The PDK used here is ASAP7 with modified .lib files: the timing, capacitance and power values were changed, while the .lef, .gds and wire RC files are unchanged. All results below are for the modified .lib, and differ from what the original PDK gives.

<file path="src/rtl/md_muldiv_unit.sv">
// Iterative multiply/divide unit with architectural HI/LO registers.
// One shift-add or restoring-divide step per clock; sign fix-up and HI/LO write happen in FIX.
module md_muldiv_unit #(
  parameter int WIDTH = 32
) (
  input  logic             clk,
  input  logic             reset,
  input  logic             start,
  input  logic [1:0]       op,
  input  logic [WIDTH-1:0] A,
  input  logic [WIDTH-1:0] B,
  input  logic             hi_we,
  input  logic             lo_we,
  input  logic [WIDTH-1:0] wdata,
  output logic             busy,
  output logic             done,
  output logic             div_by_zero,
  output logic [WIDTH-1:0] hi,
  output logic [WIDTH-1:0] lo
);

  localparam int CNT_W = $clog2(WIDTH) + 1;
  localparam logic [CNT_W-1:0] LAST_ITER = CNT_W'(WIDTH - 1);

  typedef enum logic [1:0] {S_IDLE, S_CALC, S_FIX} state_t;

  state_t state, state_nxt;

  logic [CNT_W-1:0]   cnt;
  logic               accept;
  logic               is_div, is_signed, a_neg, sign_diff, b_zero;
  logic [WIDTH-1:0]   a_raw, opnd;
  logic [2*WIDTH-1:0] prod, prod_nxt, prod_fix;

  logic signed [WIDTH-1:0] a_s, b_s;
  logic [WIDTH-1:0]   a_mag, b_mag;

  logic [WIDTH:0]     add_sum, div_shift;
  logic               div_ge;
  logic [WIDTH-1:0]   div_rem;
  logic [WIDTH-1:0]   res_hi, res_lo;

  function automatic logic [WIDTH-1:0] neg_w(input logic [WIDTH-1:0] v);
    return -v;
  endfunction

  function automatic logic [2*WIDTH-1:0] neg_2w(input logic [2*WIDTH-1:0] v);
    return -v;
  endfunction

  function automatic logic [WIDTH-1:0] magnitude(input logic signed [WIDTH-1:0] v,
                                                 input logic sgn);
    return (sgn && v[WIDTH-1]) ? neg_w(v) : v;
  endfunction

  assign a_s   = A;
  assign b_s   = B;
  assign a_mag = magnitude(a_s, op[1]);
  assign b_mag = magnitude(b_s, op[1]);

  // FSM: state register
  always_ff @(posedge clk) begin
    if (!reset) state <= S_IDLE;
    else        state <= state_nxt;
  end

  // FSM: next-state logic
  always_comb begin
    state_nxt = state;
    case (state)
      S_IDLE:  if (start) state_nxt = S_CALC;
      S_CALC:  if (cnt == LAST_ITER) state_nxt = S_FIX;
      S_FIX:   state_nxt = S_IDLE;
      default: state_nxt = S_IDLE;
    endcase
  end

  // FSM: outputs
  always_comb begin
    busy   = (state != S_IDLE);
    accept = (state == S_IDLE) && start;
  end

  // One iteration: multiplier/quotient bits live in the low half of prod
  always_comb begin
    add_sum   = {1'b0, prod[2*WIDTH-1:WIDTH]} + (prod[0] ? {1'b0, opnd} : '0);
    div_shift = {prod[2*WIDTH-1:WIDTH], prod[WIDTH-1]};
    div_ge    = (div_shift >= {1'b0, opnd});
    div_rem   = div_ge ? (div_shift[WIDTH-1:0] - opnd) : div_shift[WIDTH-1:0];
    prod_nxt  = is_div ? {div_rem, prod[WIDTH-2:0], div_ge}
                       : {add_sum, prod[WIDTH-1:1]};
  end

  // Sign fix-up of the magnitude result
  always_comb begin
    prod_fix = (is_signed && sign_diff) ? neg_2w(prod) : prod;
    res_hi   = prod_fix[2*WIDTH-1:WIDTH];
    res_lo   = prod_fix[WIDTH-1:0];
    if (is_div) begin
      if (b_zero) begin
        res_hi = a_raw;
        res_lo = '1;
      end else begin
        res_lo = (is_signed && sign_diff) ? neg_w(prod[WIDTH-1:0]) : prod[WIDTH-1:0];
        res_hi = a_neg ? neg_w(prod[2*WIDTH-1:WIDTH]) : prod[2*WIDTH-1:WIDTH];
      end
    end
  end

  // Control and architectural registers
  always_ff @(posedge clk) begin
    if (!reset) begin
      cnt         <= '0;
      done        <= 1'b0;
      div_by_zero <= 1'b0;
      hi          <= '0;
      lo          <= '0;
    end else begin
      done <= (state == S_FIX);
      if (accept)                cnt <= '0;
      else if (state == S_CALC)  cnt <= cnt + CNT_W'(1);
      if (accept)                div_by_zero <= 1'b0;
      else if (state == S_FIX)   div_by_zero <= is_div && b_zero;
      if (state == S_FIX) begin
        hi <= res_hi;
        lo <= res_lo;
      end else if (state == S_IDLE) begin
        if (hi_we) hi <= wdata;
        if (lo_we) lo <= wdata;
      end
    end
  end

  // Operand capture and iteration datapath
  always_ff @(posedge clk) begin
    if (accept) begin
      is_div    <= op[0];
      is_signed <= op[1];
      a_neg     <= op[1] && a_s[WIDTH-1];
      sign_diff <= a_s[WIDTH-1] ^ b_s[WIDTH-1];
      b_zero    <= (B == '0);
      a_raw     <= A;
      opnd      <= op[0] ? b_mag : a_mag;
      prod      <= {{WIDTH{1'b0}}, (op[0] ? a_mag : b_mag)};
    end else if (state == S_CALC) begin
      prod <= prod_nxt;
    end
  end

endmodule

</file>
<file path="config.mk">
export PLATFORM = asap7
export DESIGN_NAME = md_muldiv_unit
export DESIGN_NICKNAME = d
export VERILOG_FILES = /design/src/rtl/md_muldiv_unit.sv
export SDC_FILE = /design/constraint.sdc
export NUM_CORES = 1
export LEC_CHECK = 0
export BUFFER_PORTS_ARGS = -buffer_cell BUFx2_ASAP7_75t_R
export CORE_MARGIN = 1.5
export CORE_UTILIZATION = 62
export CORNER = WC
export CTS_CLUSTER_SIZE = 40
export DETAILED_ROUTE_END_ITERATION = 7
export PLACE_DENSITY = 0.84
export SYNTH_ARGS = -nofsm -noshare
export SYNTH_HDL_FRONTEND = slang
export SYNTH_SLANG_ARGS = --single-unit
export WC_NLDM_LIB_FILES = /design/modified/asap7sc7p5t_AO_RVT_SS_nldm_211120.lib /design/modified/asap7sc7p5t_INVBUF_RVT_SS_nldm_220122.lib /design/modified/asap7sc7p5t_OA_RVT_SS_nldm_211120.lib /design/modified/asap7sc7p5t_SIMPLE_RVT_SS_nldm_211120.lib /design/modified/asap7sc7p5t_SEQ_RVT_SS_nldm_220123.lib
</file>
<file path="constraint.sdc">
# times in ps, capacitances in fF
create_clock -name clk -period 2350 [get_ports clk]
set_input_delay 117.5 -clock clk [delete_from_list [all_inputs] [get_ports clk]]
set_output_delay 117.5 -clock clk [all_outputs]
set_load 0.5 [all_outputs]
</file>
<file path="asap7_excerpts/config.mk">
# Some lines of asap7/config.mk
# A value set with ?= is a default, which the design's own settings replace.
export DONT_USE_CELLS          = *x1p*_ASAP7* *xp*_ASAP7*
export DONT_USE_CELLS          += SDF* ICG*
export PLACE_DENSITY ?= 0.60
export MIN_ROUTING_LAYER       ?= M2
export MIN_CLK_ROUTING_LAYER   ?= M4
export MAX_ROUTING_LAYER       ?= M7
</file>
<file path="asap7_excerpts/tech.lef">
# Some lines of asap7/lef/asap7_tech_1x_201209.lef
LAYER M1
  TYPE ROUTING ;
  DIRECTION VERTICAL ;
  PITCH 0.036 ;
  WIDTH 0.018 ;
END M1
LAYER M2
  TYPE ROUTING ;
  DIRECTION HORIZONTAL ;
  WIDTH 0.018 ;
  PITCH 0.045 0.036 ;
END M2
LAYER M3
  TYPE ROUTING ;
  DIRECTION VERTICAL ;
  PITCH 0.036 ;
  WIDTH 0.018 ;
END M3
LAYER M4
  TYPE ROUTING ;
  DIRECTION HORIZONTAL ;
  PITCH 0.048 ;
  WIDTH 0.024 ;
END M4
LAYER M5
  TYPE ROUTING ;
  DIRECTION VERTICAL ;
  PITCH 0.048 ;
  WIDTH 0.024 ;
END M5
LAYER M6
  TYPE ROUTING ;
  DIRECTION HORIZONTAL ;
  PITCH 0.064 ;
  WIDTH 0.032 ;
END M6
LAYER M7
  TYPE ROUTING ;
  DIRECTION VERTICAL ;
  PITCH 0.064 ;
  WIDTH 0.032 ;
  TYPE ROUTING ;
  DIRECTION VERTICAL ;
END M7
# Some lines of asap7/lef/asap7sc7p5t_28_R_1x_220121a.lef
SITE asap7sc7p5t
  CLASS CORE ;
  SIZE 0.054 BY 0.270 ;
END asap7sc7p5t
</file>
<file path="asap7_excerpts/setRC.tcl">
# Some lines of asap7/setRC.tcl
# kohm/um and fF/um, for estimates until the routed wires are extracted.
set_layer_rc -layer M2 -resistance 4.62311E-02 -capacitance 1.84542E-01
set_layer_rc -layer M3 -resistance 3.63251E-02 -capacitance 1.53955E-01
set_layer_rc -layer M4 -resistance 2.03083E-02 -capacitance 1.89434E-01
set_layer_rc -layer M5 -resistance 1.93005E-02 -capacitance 1.71593E-01
set_layer_rc -layer M6 -resistance 1.18619E-02 -capacitance 1.76146E-01
set_layer_rc -layer M7 -resistance 1.25311E-02 -capacitance 1.47030E-01
set_wire_rc -signal -resistance 3.23151E-02 -capacitance 1.73323E-01
set_wire_rc -clock -resistance 5.13971E-02 -capacitance 1.44549E-01
</file>
<file path="asap7_excerpts/modified/cells.lib">
/* modified .lib: these are not the original PDK's values */
/* An excerpt, not the whole library; the values are the modified ones that the flow read. It holds,
   for a selection of cell families, the type with the most instances after synthesis of the first
   run. It also covers part of the worst setup path after layout of the first run. Some of that
   path's arcs have their delay table, with only the index points near the path's slews and loads.
   Where several tables fit an arc's edges, the slowest sets its delay; tables that set no delay on
   this path are left out. Further tables are examples, with their first few index points only.
   Units and nominal conditions, the same in each file, are given once. Other cells, attributes and
   tables are omitted. */
/* /design/modified/asap7sc7p5t_AO_RVT_SS_nldm_211120.lib (modified) */
library (asap7sc7p5t_AO_RVT_SS_nldm_211120) {
  delay_model : table_lookup;
  capacitive_load_unit (1,ff);
  leakage_power_unit : "1pW";
  time_unit : "1ps";
  voltage_unit : "1V";
  nom_voltage : 0.63;
  lu_table_template (delay_template_7x7_x1) {
    variable_1 : input_net_transition;
    variable_2 : total_output_net_capacitance;
  }
  power_lut_template (power_template_7x7_x1) {
    variable_1 : input_transition_time;
    variable_2 : total_output_net_capacitance;
  }
  cell (AO21x1_ASAP7_75t_R) {
    area : 0.08748;
    leakage_power () {
      value : 1228.59;
    }
    pin (Y) {
      direction : output;
      function : "(A1 * A2) + (B)";
      internal_power () {
        related_pin : "B";
        when : "(!A1 * !A2)";
        rise_power (power_template_7x7_x1) {
          index_1 ("5, 10, 20");
          index_2 ("0.72, 1.44");
          values ( \
            "0.0668796, 0.0690736", \
            "0.0649423, 0.0672212", \
            "0.0613804, 0.0633968" \
          );
        }
      }
    }
    pin (A1) {
      direction : input;
      capacitance : 0.504216;
      rise_capacitance : 0.504216;
      fall_capacitance : 0.496919;
    }
    pin (A2) {
      direction : input;
      capacitance : 0.517687;
      rise_capacitance : 0.517454;
      fall_capacitance : 0.517687;
    }
    pin (B) {
      direction : input;
      capacitance : 0.518558;
      rise_capacitance : 0.514834;
      fall_capacitance : 0.518558;
    }
  }
  cell (AO22x1_ASAP7_75t_R) {
    area : 0.13122;
    pin (Y) {
      direction : output;
      function : "(A1 * A2) + (B1 * B2)";
      timing () {
        related_pin : "B1";
        timing_sense : positive_unate;
        timing_type : combinational;
        when : "(!A1 * A2 * B2)";
        cell_fall (delay_template_7x7_x1) {
          index_1 ("80, 160");
          index_2 ("0.72, 1.44");
          values ( \
            "59.7472, 65.0776", \
            "74.7059, 80.3058" \
          );
        }
      }
    }
    pin (A1) {
      direction : input;
      capacitance : 0.340467;
      rise_capacitance : 0.340467;
      fall_capacitance : 0.339097;
    }
    pin (A2) {
      direction : input;
      capacitance : 0.373065;
      rise_capacitance : 0.370738;
      fall_capacitance : 0.373065;
    }
    pin (B1) {
      direction : input;
      capacitance : 0.362414;
      rise_capacitance : 0.362414;
      fall_capacitance : 0.357725;
    }
    pin (B2) {
      direction : input;
      capacitance : 0.387473;
      rise_capacitance : 0.387473;
      fall_capacitance : 0.387294;
    }
  }
}
/* /design/modified/asap7sc7p5t_INVBUF_RVT_SS_nldm_220122.lib (modified) */
library (asap7sc7p5t_INVBUF_RVT_SS_nldm_211120) {
  lu_table_template (delay_template_7x7_x1) {
    variable_1 : input_net_transition;
    variable_2 : total_output_net_capacitance;
  }
  cell (BUFx2_ASAP7_75t_R) {
    area : 0.0729;
    leakage_power () {
      value : 1603.02;
    }
    pin (Y) {
      direction : output;
      function : "A";
    }
    pin (A) {
      direction : input;
      capacitance : 0.491305;
      rise_capacitance : 0.491305;
      fall_capacitance : 0.491184;
    }
  }
  cell (BUFx3_ASAP7_75t_R) {
    area : 0.08748;
    pin (Y) {
      direction : output;
      function : "A";
      timing () {
        related_pin : "A";
        timing_sense : positive_unate;
        timing_type : combinational;
        cell_fall (delay_template_7x7_x1) {
          index_1 ("40, 80, 160");
          index_2 ("11.52, 23.04");
          values ( \
            "45.9817, 61.414", \
            "55.3208, 70.8432", \
            "67.6547, 83.4137" \
          );
        }
      }
    }
    pin (A) {
      direction : input;
      capacitance : 0.570076;
      rise_capacitance : 0.570026;
      fall_capacitance : 0.570076;
    }
  }
  cell (INVx1_ASAP7_75t_R) {
    area : 0.04374;
    leakage_power () {
      value : 565.726;
    }
    pin (Y) {
      direction : output;
      function : "!A";
      timing () {
        related_pin : "A";
        timing_sense : negative_unate;
        timing_type : combinational;
        cell_fall (delay_template_7x7_x1) {
          index_1 ("160, 320");
          index_2 ("5.76, 11.52");
          values ( \
            "97.373, 137.764", \
            "134.126, 191.307" \
          );
        }
      }
    }
    pin (A) {
      direction : input;
      capacitance : 0.706095;
      rise_capacitance : 0.706095;
      fall_capacitance : 0.705297;
    }
  }
}
/* /design/modified/asap7sc7p5t_OA_RVT_SS_nldm_211120.lib (modified) */
library (asap7sc7p5t_OA_RVT_SS_nldm_211120) {
  lu_table_template (delay_template_7x7_x1) {
    variable_1 : input_net_transition;
    variable_2 : total_output_net_capacitance;
  }
  cell (OA211x2_ASAP7_75t_R) {
    area : 0.11664;
    leakage_power () {
      value : 2514.09;
    }
    pin (Y) {
      direction : output;
      function : "(A1 * B * C) + (A2 * B * C)";
      timing () {
        related_pin : "A1";
        timing_sense : positive_unate;
        timing_type : combinational;
        cell_rise (delay_template_7x7_x1) {
          index_1 ("5, 10, 20");
          index_2 ("1.44, 2.88");
          values ( \
            "32.1588, 37.7046", \
            "33.3382, 38.8704", \
            "35.8553, 41.4037" \
          );
        }
      }
    }
    pin (A1) {
      direction : input;
      capacitance : 0.63805;
      rise_capacitance : 0.634576;
      fall_capacitance : 0.63805;
    }
    pin (A2) {
      direction : input;
      capacitance : 0.678778;
      rise_capacitance : 0.678778;
      fall_capacitance : 0.678144;
    }
    pin (B) {
      direction : input;
      capacitance : 0.514568;
      rise_capacitance : 0.514568;
      fall_capacitance : 0.507508;
    }
    pin (C) {
      direction : input;
      capacitance : 0.52897;
      rise_capacitance : 0.52897;
      fall_capacitance : 0.519259;
    }
  }
}
/* /design/modified/asap7sc7p5t_SIMPLE_RVT_SS_nldm_211120.lib (modified) */
library (asap7sc7p5t_SIMPLE_RVT_SS_nldm_211120) {
  lu_table_template (delay_template_7x7_x1) {
    variable_1 : input_net_transition;
    variable_2 : total_output_net_capacitance;
  }
  power_lut_template (power_template_7x7_x1) {
    variable_1 : input_transition_time;
    variable_2 : total_output_net_capacitance;
  }
  cell (AND2x2_ASAP7_75t_R) {
    area : 0.08748;
    leakage_power () {
      value : 1716.43;
    }
    pin (Y) {
      direction : output;
      function : "(A * B)";
    }
    pin (A) {
      direction : input;
      capacitance : 0.554895;
      rise_capacitance : 0.554895;
      fall_capacitance : 0.542071;
    }
    pin (B) {
      direction : input;
      capacitance : 0.608081;
      rise_capacitance : 0.607461;
      fall_capacitance : 0.608081;
    }
  }
  cell (AND3x1_ASAP7_75t_R) {
    area : 0.08748;
    pin (Y) {
      direction : output;
      function : "(A * B * C)";
      timing () {
        related_pin : "B";
        timing_sense : positive_unate;
        timing_type : combinational;
        cell_fall (delay_template_7x7_x1) {
          index_1 ("80, 160, 320");
          index_2 ("0.72, 1.44, 2.88");
          values ( \
            "39.5604, 43.7043, 50.983", \
            "49.7052, 54.2405, 61.8148", \
            "62.0873, 67.183, 75.1699" \
          );
        }
      }
    }
    pin (A) {
      direction : input;
      capacitance : 0.680348;
      rise_capacitance : 0.678337;
      fall_capacitance : 0.680348;
    }
    pin (B) {
      direction : input;
      capacitance : 0.633805;
      rise_capacitance : 0.633805;
      fall_capacitance : 0.62246;
    }
    pin (C) {
      direction : input;
      capacitance : 0.632825;
      rise_capacitance : 0.632825;
      fall_capacitance : 0.619288;
    }
  }
  cell (MAJx2_ASAP7_75t_R) {
    area : 0.13122;
    leakage_power () {
      value : 2340.87;
    }
    pin (Y) {
      direction : output;
      function : "(A * B) + (A * C) + (B * C)";
      timing () {
        related_pin : "A";
        timing_sense : positive_unate;
        timing_type : combinational;
        cell_rise (delay_template_7x7_x1) {
          index_1 ("5, 10");
          index_2 ("1.44, 2.88");
          values ( \
            "32.3442, 38.3515", \
            "33.9001, 39.8907" \
          );
        }
      }
    }
    pin (A) {
      direction : input;
      capacitance : 0.750438;
      rise_capacitance : 0.750052;
      fall_capacitance : 0.750438;
    }
    pin (B) {
      direction : input;
      capacitance : 1.41241;
      rise_capacitance : 1.40107;
      fall_capacitance : 1.41241;
    }
    pin (C) {
      direction : input;
      capacitance : 1.19154;
      rise_capacitance : 1.19154;
      fall_capacitance : 1.18923;
    }
  }
  cell (NAND2x1_ASAP7_75t_R) {
    area : 0.08748;
    leakage_power () {
      value : 907.711;
    }
    pin (Y) {
      direction : output;
      function : "(!A) + (!B)";
      timing () {
        related_pin : "A";
        timing_sense : negative_unate;
        timing_type : combinational;
        cell_rise (delay_template_7x7_x1) {
          index_1 ("5, 10");
          index_2 ("0.72, 1.44");
          values ( \
            "11.0202, 14.5146", \
            "12.2307, 15.7551" \
          );
        }
      }
    }
    pin (A) {
      direction : input;
      capacitance : 0.961895;
      rise_capacitance : 0.961895;
      fall_capacitance : 0.928117;
    }
    pin (B) {
      direction : input;
      capacitance : 0.961422;
      rise_capacitance : 0.961326;
      fall_capacitance : 0.961422;
    }
  }
  cell (NOR2x1_ASAP7_75t_R) {
    area : 0.08748;
    leakage_power () {
      value : 1974.69;
    }
    pin (Y) {
      direction : output;
      function : "(!A * !B)";
      timing () {
        related_pin : "A";
        timing_sense : negative_unate;
        timing_type : combinational;
        cell_rise (delay_template_7x7_x1) {
          index_1 ("5, 10");
          index_2 ("0.72, 1.44, 2.88");
          values ( \
            "14.5025, 19.3386, 28.9052", \
            "16.1999, 21.0719, 30.6778" \
          );
        }
      }
    }
    pin (A) {
      direction : input;
      capacitance : 0.959009;
      rise_capacitance : 0.931354;
      fall_capacitance : 0.959009;
    }
    pin (B) {
      direction : input;
      capacitance : 0.974767;
      rise_capacitance : 0.974767;
      fall_capacitance : 0.97301;
    }
  }
  cell (OR3x1_ASAP7_75t_R) {
    area : 0.08748;
    leakage_power () {
      value : 1586.3;
    }
    pin (Y) {
      direction : output;
      function : "(A) + (B) + (C)";
      timing () {
        related_pin : "A";
        timing_sense : positive_unate;
        timing_type : combinational;
        cell_rise (delay_template_7x7_x1) {
          index_1 ("5, 10, 20");
          index_2 ("0.72, 1.44");
          values ( \
            "20.7909, 26.0579", \
            "22.6757, 27.9687", \
            "26.4345, 31.6994" \
          );
        }
      }
    }
    pin (A) {
      direction : input;
      capacitance : 0.653523;
      rise_capacitance : 0.653523;
      fall_capacitance : 0.652642;
    }
    pin (B) {
      direction : input;
      capacitance : 0.607975;
      rise_capacitance : 0.600128;
      fall_capacitance : 0.607975;
    }
    pin (C) {
      direction : input;
      capacitance : 0.608595;
      rise_capacitance : 0.597963;
      fall_capacitance : 0.608595;
    }
  }
  cell (XNOR2x2_ASAP7_75t_R) {
    area : 0.16038;
    leakage_power () {
      value : 3509.56;
    }
    pin (Y) {
      direction : output;
      function : "(A * B) + (!A * !B)";
      timing () {
        related_pin : "B";
        timing_sense : positive_unate;
        timing_type : combinational;
        when : "A";
        cell_fall (delay_template_7x7_x1) {
          index_1 ("10, 20");
          index_2 ("1.44, 2.88");
          values ( \
            "44.7986, 50.8538", \
            "47.3205, 53.3902" \
          );
        }
      }
      internal_power () {
        related_pin : "B";
        when : "!A";
        rise_power (power_template_7x7_x1) {
          index_1 ("5, 10, 20");
          index_2 ("1.44, 2.88, 5.76");
          values ( \
            "0.466837, 0.473497, 0.479945", \
            "0.462565, 0.469085, 0.475557", \
            "0.458351, 0.464909, 0.471413" \
          );
        }
      }
    }
    pin (A) {
      direction : input;
      capacitance : 0.902191;
      rise_capacitance : 0.901377;
      fall_capacitance : 0.902191;
    }
    pin (B) {
      direction : input;
      capacitance : 0.858791;
      rise_capacitance : 0.858791;
      fall_capacitance : 0.773648;
    }
  }
}
/* /design/modified/asap7sc7p5t_SEQ_RVT_SS_nldm_220123.lib (modified) */
library (asap7sc7p5t_SEQ_RVT_SS_nldm_220123) {
  lu_table_template (delay_template_7x7) {
    variable_1 : input_net_transition;
    variable_2 : total_output_net_capacitance;
  }
  power_lut_template (passive_power_template_7x1) {
    variable_1 : input_transition_time;
  }
  cell (DFFHQNx1_ASAP7_75t_R) {
    area : 0.2916;
    leakage_power () {
      value : 2077.84;
    }
    pin (QN) {
      direction : output;
      function : "IQN";
      timing () {
        related_pin : "CLK";
        timing_sense : non_unate;
        timing_type : rising_edge;
        cell_rise (delay_template_7x7) {
          index_1 ("10, 20, 40");
          index_2 ("5.76, 11.52, 23.04");
          values ( \
            "96.2873, 128.969, 192.558", \
            "99.4513, 132.126, 195.718", \
            "105.294, 137.973, 201.577" \
          );
        }
      }
    }
    pin (CLK) {
      direction : input;
      capacitance : 0.643159;
      rise_capacitance : 0.643056;
      fall_capacitance : 0.643159;
      internal_power () {
        when : "(!D * !QN)";
        fall_power (passive_power_template_7x1) {
          index_1 ("5, 10");
          values ( \
            "0.464841, 0.462675" \
          );
        }
      }
    }
    pin (D) {
      direction : input;
      capacitance : 0.755605;
      rise_capacitance : 0.755605;
      fall_capacitance : 0.746866;
    }
    ff (IQN,IQNN) {
      clocked_on : "CLK";
      next_state : "!D";
    }
  }
}
</file>
# results with the modified .lib
Cells and area after synthesis of the first run, for the excerpt's cell types
{"cell": "AO21x1", "n": 323, "total_area_um2": 28.256}
{"cell": "XNOR2x2", "n": 228, "total_area_um2": 36.567}
{"cell": "AND2x2", "n": 222, "total_area_um2": 19.421}
{"cell": "BUFx2", "n": 219, "total_area_um2": 15.965}
{"cell": "DFFHQNx1", "n": 207, "total_area_um2": 60.361}
{"cell": "INVx1", "n": 165, "total_area_um2": 7.217}
{"cell": "OA211x2", "n": 147, "total_area_um2": 17.146}
{"cell": "NAND2x1", "n": 120, "total_area_um2": 10.498}
{"cell": "AND3x1", "n": 115, "total_area_um2": 10.060}
{"cell": "NOR2x1", "n": 115, "total_area_um2": 10.060}
{"cell": "OR3x1", "n": 84, "total_area_um2": 7.348}
{"cell": "MAJx2", "n": 23, "total_area_um2": 3.018}
{"cell": "AO22x1", "n": 17, "total_area_um2": 2.231}
{"cell": "BUFx3", "n": 3, "total_area_um2": 0.262}
{"cell": "types not in the excerpt (33)", "n": 569, "total_area_um2": 72.040}
{"cell": "all cells", "n": 2557, "total_area_um2": 300.450}

Worst setup path after layout of the first run, arc by arc
Extracted parasitics: loads include the wires, and delays are computed at the effective capacitance, not at the whole load.
{"block": "layout_path_start", "path_kind": "reg2reg", "launch_clk_at_ps": 102.2}
{"cell": "DFFHQNx1", "pins": "CLK -> QN", "edge_in_out": "rise -> rise", "wire_delay_in_ps": 0.0, "in_slew_ps": 25.0, "load_cap_fF": 13.99, "cell_delay_ps": 145.5}
{"cell": "INVx1", "pins": "A -> Y", "edge_in_out": "rise -> fall", "wire_delay_in_ps": 2.4, "in_slew_ps": 189.8, "load_cap_fF": 7.14, "cell_delay_ps": 114.4}
{"cell": "AO22x1", "pins": "B1 -> Y", "edge_in_out": "fall -> fall", "wire_delay_in_ps": 0.5, "in_slew_ps": 133.5, "load_cap_fF": 1.11, "cell_delay_ps": 72.7}
{"cell": "AO32x1", "pins": "A3 -> Y", "edge_in_out": "fall -> fall", "wire_delay_in_ps": 0.1, "in_slew_ps": 25.0, "load_cap_fF": 1.39, "cell_delay_ps": 55.7}
{"cell": "AO221x1", "pins": "B1 -> Y", "edge_in_out": "fall -> fall", "wire_delay_in_ps": 0.1, "in_slew_ps": 25.7, "load_cap_fF": 1.07, "cell_delay_ps": 49.9}
{"cell": "AO221x1", "pins": "B2 -> Y", "edge_in_out": "fall -> fall", "wire_delay_in_ps": 0.0, "in_slew_ps": 23.0, "load_cap_fF": 2.16, "cell_delay_ps": 57.5}
{"cell": "AO21x1", "pins": "B -> Y", "edge_in_out": "fall -> fall", "wire_delay_in_ps": 0.1, "in_slew_ps": 34.7, "load_cap_fF": 3.58, "cell_delay_ps": 55.4}
{"cell": "AO21x2", "pins": "A2 -> Y", "edge_in_out": "fall -> fall", "wire_delay_in_ps": 0.1, "in_slew_ps": 45.9, "load_cap_fF": 10.03, "cell_delay_ps": 73.5}
{"cell": "BUFx3", "pins": "A -> Y", "edge_in_out": "fall -> fall", "wire_delay_in_ps": 0.3, "in_slew_ps": 64.3, "load_cap_fF": 20.71, "cell_delay_ps": 57.0}
{"cell": "AND3x1", "pins": "B -> Y", "edge_in_out": "fall -> fall", "wire_delay_in_ps": 14.1, "in_slew_ps": 82.3, "load_cap_fF": 0.82, "cell_delay_ps": 40.4}
{"cell": "XNOR2x2", "pins": "B -> Y", "edge_in_out": "fall -> fall", "wire_delay_in_ps": 0.1, "in_slew_ps": 15.8, "load_cap_fF": 0.59, "cell_delay_ps": 42.7}
{"cell": "AO222x2", "pins": "B2 -> Y", "edge_in_out": "fall -> fall", "wire_delay_in_ps": 0.0, "in_slew_ps": 17.4, "load_cap_fF": 0.88, "cell_delay_ps": 65.8}
{"block": "layout_capture", "arrival_ps": 950.9, "required_time_ps": 2436.2, "setup_slack_ps": 1485.3}

# results with the modified .lib
==> results.cfg, run 1 <==
[clock_tree]
cts-resized-gates = 0
clkSinkCount = 207
holdBufCountCts = 0
cts_tree = done
cts.clk_slew.worst_paths_ps = 25
cts_buffers = 16
cts_setup_buffers = 0
worstSkewPairLatency_ps = 103
cts_root_buffer = BUFx8
cts_max_path_buffers = 3
h-tree-depth = 1

[logic_synthesis]
ys_top_cells_by_area = DFFHQNx1, XNOR2x2, AO21x1
ys_warn_count = 1
synth_top_area_share_pct = 20.09
ys_ff_latch = 207
syn_avg_cell_area_sq_um = 0.1175
synth_cells = 2557
synthArstFlopShare_pct = 0
synth_nets = 2662
synth_top_area_cell = DFFHQNx1
syn-cell-area_sq_um = 300.5
seq_area_frac_synth_pct = 20.09
ys.flop_type = DFFHQNx1
ys_types = 47

[global_routing]
grt_pass1_wl_mm = 12.17
grt_use_total_pct = 15.32
grt_max_degree = 89
overflow = 0
grt_pass1_vias = 21510

[final_layout]
layout_commonest_cell = AO21x1
layout.nets = 2655
layout_common_cells = AO21x1, XNOR2x2, AND2x2
design_area_sq_um = 310.1
drive_gt1_share_pct = 43.32
syn_to_final_growth_pct = 3.208
n_fill_cell = 2463
multi_input_area_sq_um = 216.2
seq_area_sq_um = 60.45
antenna_cells = 0

[setup_path]
worst_setup_path_end_kind = register
worstPathRequired_ps = 2436
crit_type = reg2reg
crit_fanout = 22
r2r-start = prod[45]$_SDFFE_PP0P_
worst_setup_path_start_kind = register
cp-startpoint = prod[45]$_SDFFE_PP0P_
worst_ep_arrival_time_ps = 951

[place]
dp_hpwl_mm = 6.351
place.gp.congestion = 0.6424
portBuffers = 169
place_area_sq_um = 304.0

[route]
wl_m4_mm = 1.382
drt-total-wl_mm = 8.347
firstDrtPassIters = 5
wl_m2_mm = 2.633
drc_errors = 0
m3_length_mm = 4.031
vias = 25090
via_per_inst = 9.224
drt_iter0_markers = 793
routedWlPerCell_um = 3.069
final_antenna_net_count = 0

[floorplan]
io_pins = 170
die_area_sq_um = 625.7
die_w_um = 25.01
num_rows = 81
core_sq_um = 480.7
start_util_pct = 62.51
dieHeight_um = 25.01

[sta]
fin_setup_tns_ps = 0
slew_headroom_pct = 11.70
layout_min_cycle_time_ps = 864.7
setup_viol = 0
tightest_slew_ps = 282.6
finalHoldViolCount = 0
skew_ps = 12.58
period_share_pct = 36.80
rsz0062_at_grt = no
finalMaxSlewViolations = 0
max_freq_mhz = 1156

[pwr]
powerDensity_nw_per_um2 = 1518
p_leak_uw = 3.240
peakVddDrop_mv = 1.031

[worst_hold_path]
worstHoldStart = A[27]
min_path_type = in2reg

[outcome]
outcome = complete, no violations

[run]
drv_cap = 0
-- critical path, stage by stage, from the launching register on --
cell and delay [ps]:
DFFHQNx1 146, INVx1 114, AO22x1 73, AO32x1 56
AO221x1 50, AO221x1 57, AO21x1 55, AO21x2 74
BUFx3 57, AND3x1 40, XNOR2x2 43, AO222x2 66
-- metal layers --
layer	track usage, %	part of all wire [%]
M4	4.470	17
M6	0	0.084
M2	35.06	32
M5	3.367	3.5
M3	31.50	48
M7	0	0
-- metrics by stage --
step	std cells	power, uW	utilization (%)	worst slack, ps	hold WS [ps]
after global routing	2720	479.6	64.51	1471	51.30
after detailed placement	2694	390.5	63.25	1517	81.41
after CTS	2720	464.8	64.51	1505	55.05
final	2720	470.6	64.51	1485	56.84
after floorplan	2557	359.6	-	1455	79.04
after global placement	2694	387.7	63.25	1528	81.27
-- kinds of logic after synthesis --
group / share of synthesized area (%)
buffers and inverters: 7.963
and+or+nand+nor: 24.10
xor gates and xnor gates: 15.70
DFF: 20.09
AOI/OAI and AO/OA: 31.01
adders and majority gates: 1.140
-- state kept, by name (all words and copies together) (netlist names) --
name / count
cnt: 6
prod: 64
opnd: 32
b_zero: 1
div_by_zero: 1
state: 2
a_neg: 1
done: 1
is_signed: 1
lo: 32
a_raw: 32
sign_diff: 1
is_div: 1
hi: 32
-- cells in the mapped netlist (10+ instances only) --
library cell / instances
AO22x1: 17
AOI211x1: 27
OR4x1: 12
BUFx2: 219
OAI21x1: 44
OR3x1: 84
OA211x2: 147
NOR2x1: 115
AO21x1: 323
AOI22x1: 10
OA21x2: 98
AOI21x1: 67
INVx1: 165
MAJx2: 23
OR2x2: 53
NAND2x1: 120
AND5x1: 23
AND2x2: 222
AND3x1: 115
AND4x1: 38
DFFHQNx1: 207
AO221x1: 37
XOR2x2: 65
XNOR2x2: 228
AO32x1: 26
-- cell type report --
type / instances / area share (%)
clock buffers: 17 / 1.617
repair buffers: 201 / 4.951
inverters: 165 / 2.356
multi-input cells: 1959 / 69.72
flip-flops and latches: 207 / 19.49
well taps: 162 / 1.523
clock inverters: 9 / 0.3385
-- worst paths after layout --
path	to	slack (ps)	cells past startpoint
min	a_raw[27]$_DFFE_PP_	57	2
max	prod[32]$_SDFFE_PP0P_	1485	11
min reg2reg	a_raw[27]$_DFFE_PP_	82	2
max reg2reg	prod[32]$_SDFFE_PP0P_	1485	11
-- power breakdown --
| part | switching [uW] | internal [uW] | leakage, uW |
|---|---|---|---|
| clock | 41.7 | 35.1 | 0.104 |
| combinational | 123 | 136 | 2.73 |
| sequential | 28.4 | 103 | 0.403 |
| total | 193 | 274 | 3.24 |
Power figures use the tool's default switching activity.
==> run 2, diff against run 1 <==
CORE_UTILIZATION = 56   (was 62)
PLACE_DENSITY = 0.8   (was 0.84)
clock period = 730 ps   (was 2350 ps; I/O delays follow)
# results with the modified .lib
==> results.cfg, run 2 (synthesized netlist as in run 1, its figures left out) <==
[outcome]
outcome = complete, no violations

[setup_path]
crit_type = reg2reg
cp-startpoint = prod[0]$_DFFE_PP_
r2r-start = prod[0]$_DFFE_PP_
crit_fanout = 6
worst_ep_arrival_time_ps = 795
reg2reg_depth = 12
worstPathRequired_ps = 808
worst_setup_path_end_kind = register
worst_setup_path_start_kind = register

[floorplan]
core_sq_um = 530.4
io_pins = 170
num_rows = 85
die_area_sq_um = 684.5
start_util_pct = 56.64
dieHeight_um = 26.16
die_w_um = 26.16

[route]
via_per_inst = 8.914
firstDrtPassIters = 5
vias = 25810
drt_iter0_markers = 712
routedWlPerCell_um = 2.987
drt-total-wl_mm = 8.651
drc_errors = 0
final_antenna_net_count = 0

[place]
portBuffers = 169
dp_hpwl_mm = 6.709
place.gp.congestion = 0.6619

[sta]
finalHoldViolCount = 0
layout_min_cycle_time_ps = 717.4
slew_headroom_pct = 18.06
period_share_pct = 98.28
setup_viol = 0
tightest_slew_ps = 262.2
skew_ps = 11.80
max_freq_mhz = 1394
rsz0062_at_grt = no
finalMaxSlewViolations = 0

[final_layout]
regMostFlops = prod
final_util_pct = 61.13
antenna_cells = 0
syn_to_final_growth_pct = 7.920
layout.nets = 2822
layout_common_cells = AO21x1, XNOR2x2, AND2x2
drive_gt1_share_pct = 46.70
largest_reg_flops = 64
layout_commonest_cell = AO21x1

[clock_tree]
cts_buffers = 16
cts.clk_slew.worst_paths_ps = 19
h-tree-depth = 1
cts_max_path_buffers = 3
worstSkewPairLatency_ps = 101
cts_root_buffer = BUFx8
clkSinkCount = 207
cts_tree = done

[global_routing]
overflow = 0
grt_use_total_pct = 14.58
grt_max_degree = 75
grt_pass1_vias = 22260
grt_pass1_wl_mm = 12.61

[worst_hold_path]
worstHoldStart = A[19]
min_path_type = in2reg
whs_path_depth = 3

[pwr]
peakVddDrop_mv = 2.106
powerDensity_nw_per_um2 = 4764
power_uw = 1545
p_leak_uw = 3.465

[run]
drv_cap = 0
==> run 2: cell count changes in the layout (fill, tap and decap cells not counted), sizes merged <==
cell / before / now
CKINVDC: 1 / 0
BUF: 218 / 385
INV: 173 / 175
==> run 2: worst paths after layout <==
kind	endpoint	slack, ps
worst max-delay path	prod[63]$_SDFFE_PP0P_	13
worst min-delay path	a_raw[19]$_DFFE_PP_	3
worst max register to register	prod[63]$_SDFFE_PP0P_	13
worst min register to register	sign_diff$_DFFE_PP_	83
==> run 2: final cells by class <==
type / instances / area (sq um)
Clock inverter: 10 / 0.6998
Inverter: 165 / 7.305
Multi-Input combinational cell: 1959 / 216.2
Sequential cell: 207 / 60.45
Timing Repair Buffer: 368 / 29.63
Fill cell: 2656 / 206.2
Clock buffer: 17 / 5.016
Tap cell: 170 / 4.957
==> run 2: timing repair <==
action / 4_1_cts / 5_1_grt
setup buffers: 0 / 6
endpoints found under the hold margin: 33 / 0
gates resized for setup: 0 / 0
endpoints found under the setup margin: 0 / 2
hold buffers: 47 / 0
==> run 2: layer usage <==
layer  GRT usage [%]  wire length [um]  share of wire (%)  up-vias
M2             33.59              2824                 33    13900
M1                 -                 -                  -     9268
M4             4.329              1398                 16      226
M7                 0                 0                  0        -
M3             30.27              4206                 49     2411
M6                 0                10               0.12        0
M5             2.312               211                2.4        8
==> run 2: critical path, cell delays in order, from the launching register on <==
cell	delay, ps
DFFHQNx3	105
OR3x1	74
FAx1	62
INVx1	48
OA21x2	38
OR3x1	62
NAND3x1	28
AO221x1	63
AO31x2	46
AO21x1	44
AND5x1	58
OR3x1	31
AND3x1	36
==> run 2: metrics by stage <==
stage	setup WS (ps)	instance area (sq um)	hold slack [ps]	setup TNS (ps)	cells
after floorplan	-38.49	301.3	46.50	-105.5	2557
after global placement	11.79	314.6	79.08	0	2816
after detailed placement	11.46	314.6	78.60	0	2816
after CTS	11.43	323.7	0.7389	0	2890
after global routing	5.881	324.2	1.267	0	2896
final	12.55	324.2	2.782	0	2896
==> run 2: power by group <==
| group | internal [uW] | switching [uW] | leakage [uW] |
|---|---|---|---|
| clock network | 111 | 129 | 0.100 |
| registers | 333 | 50.6 | 0.403 |
| logic | 469 | 449 | 2.96 |
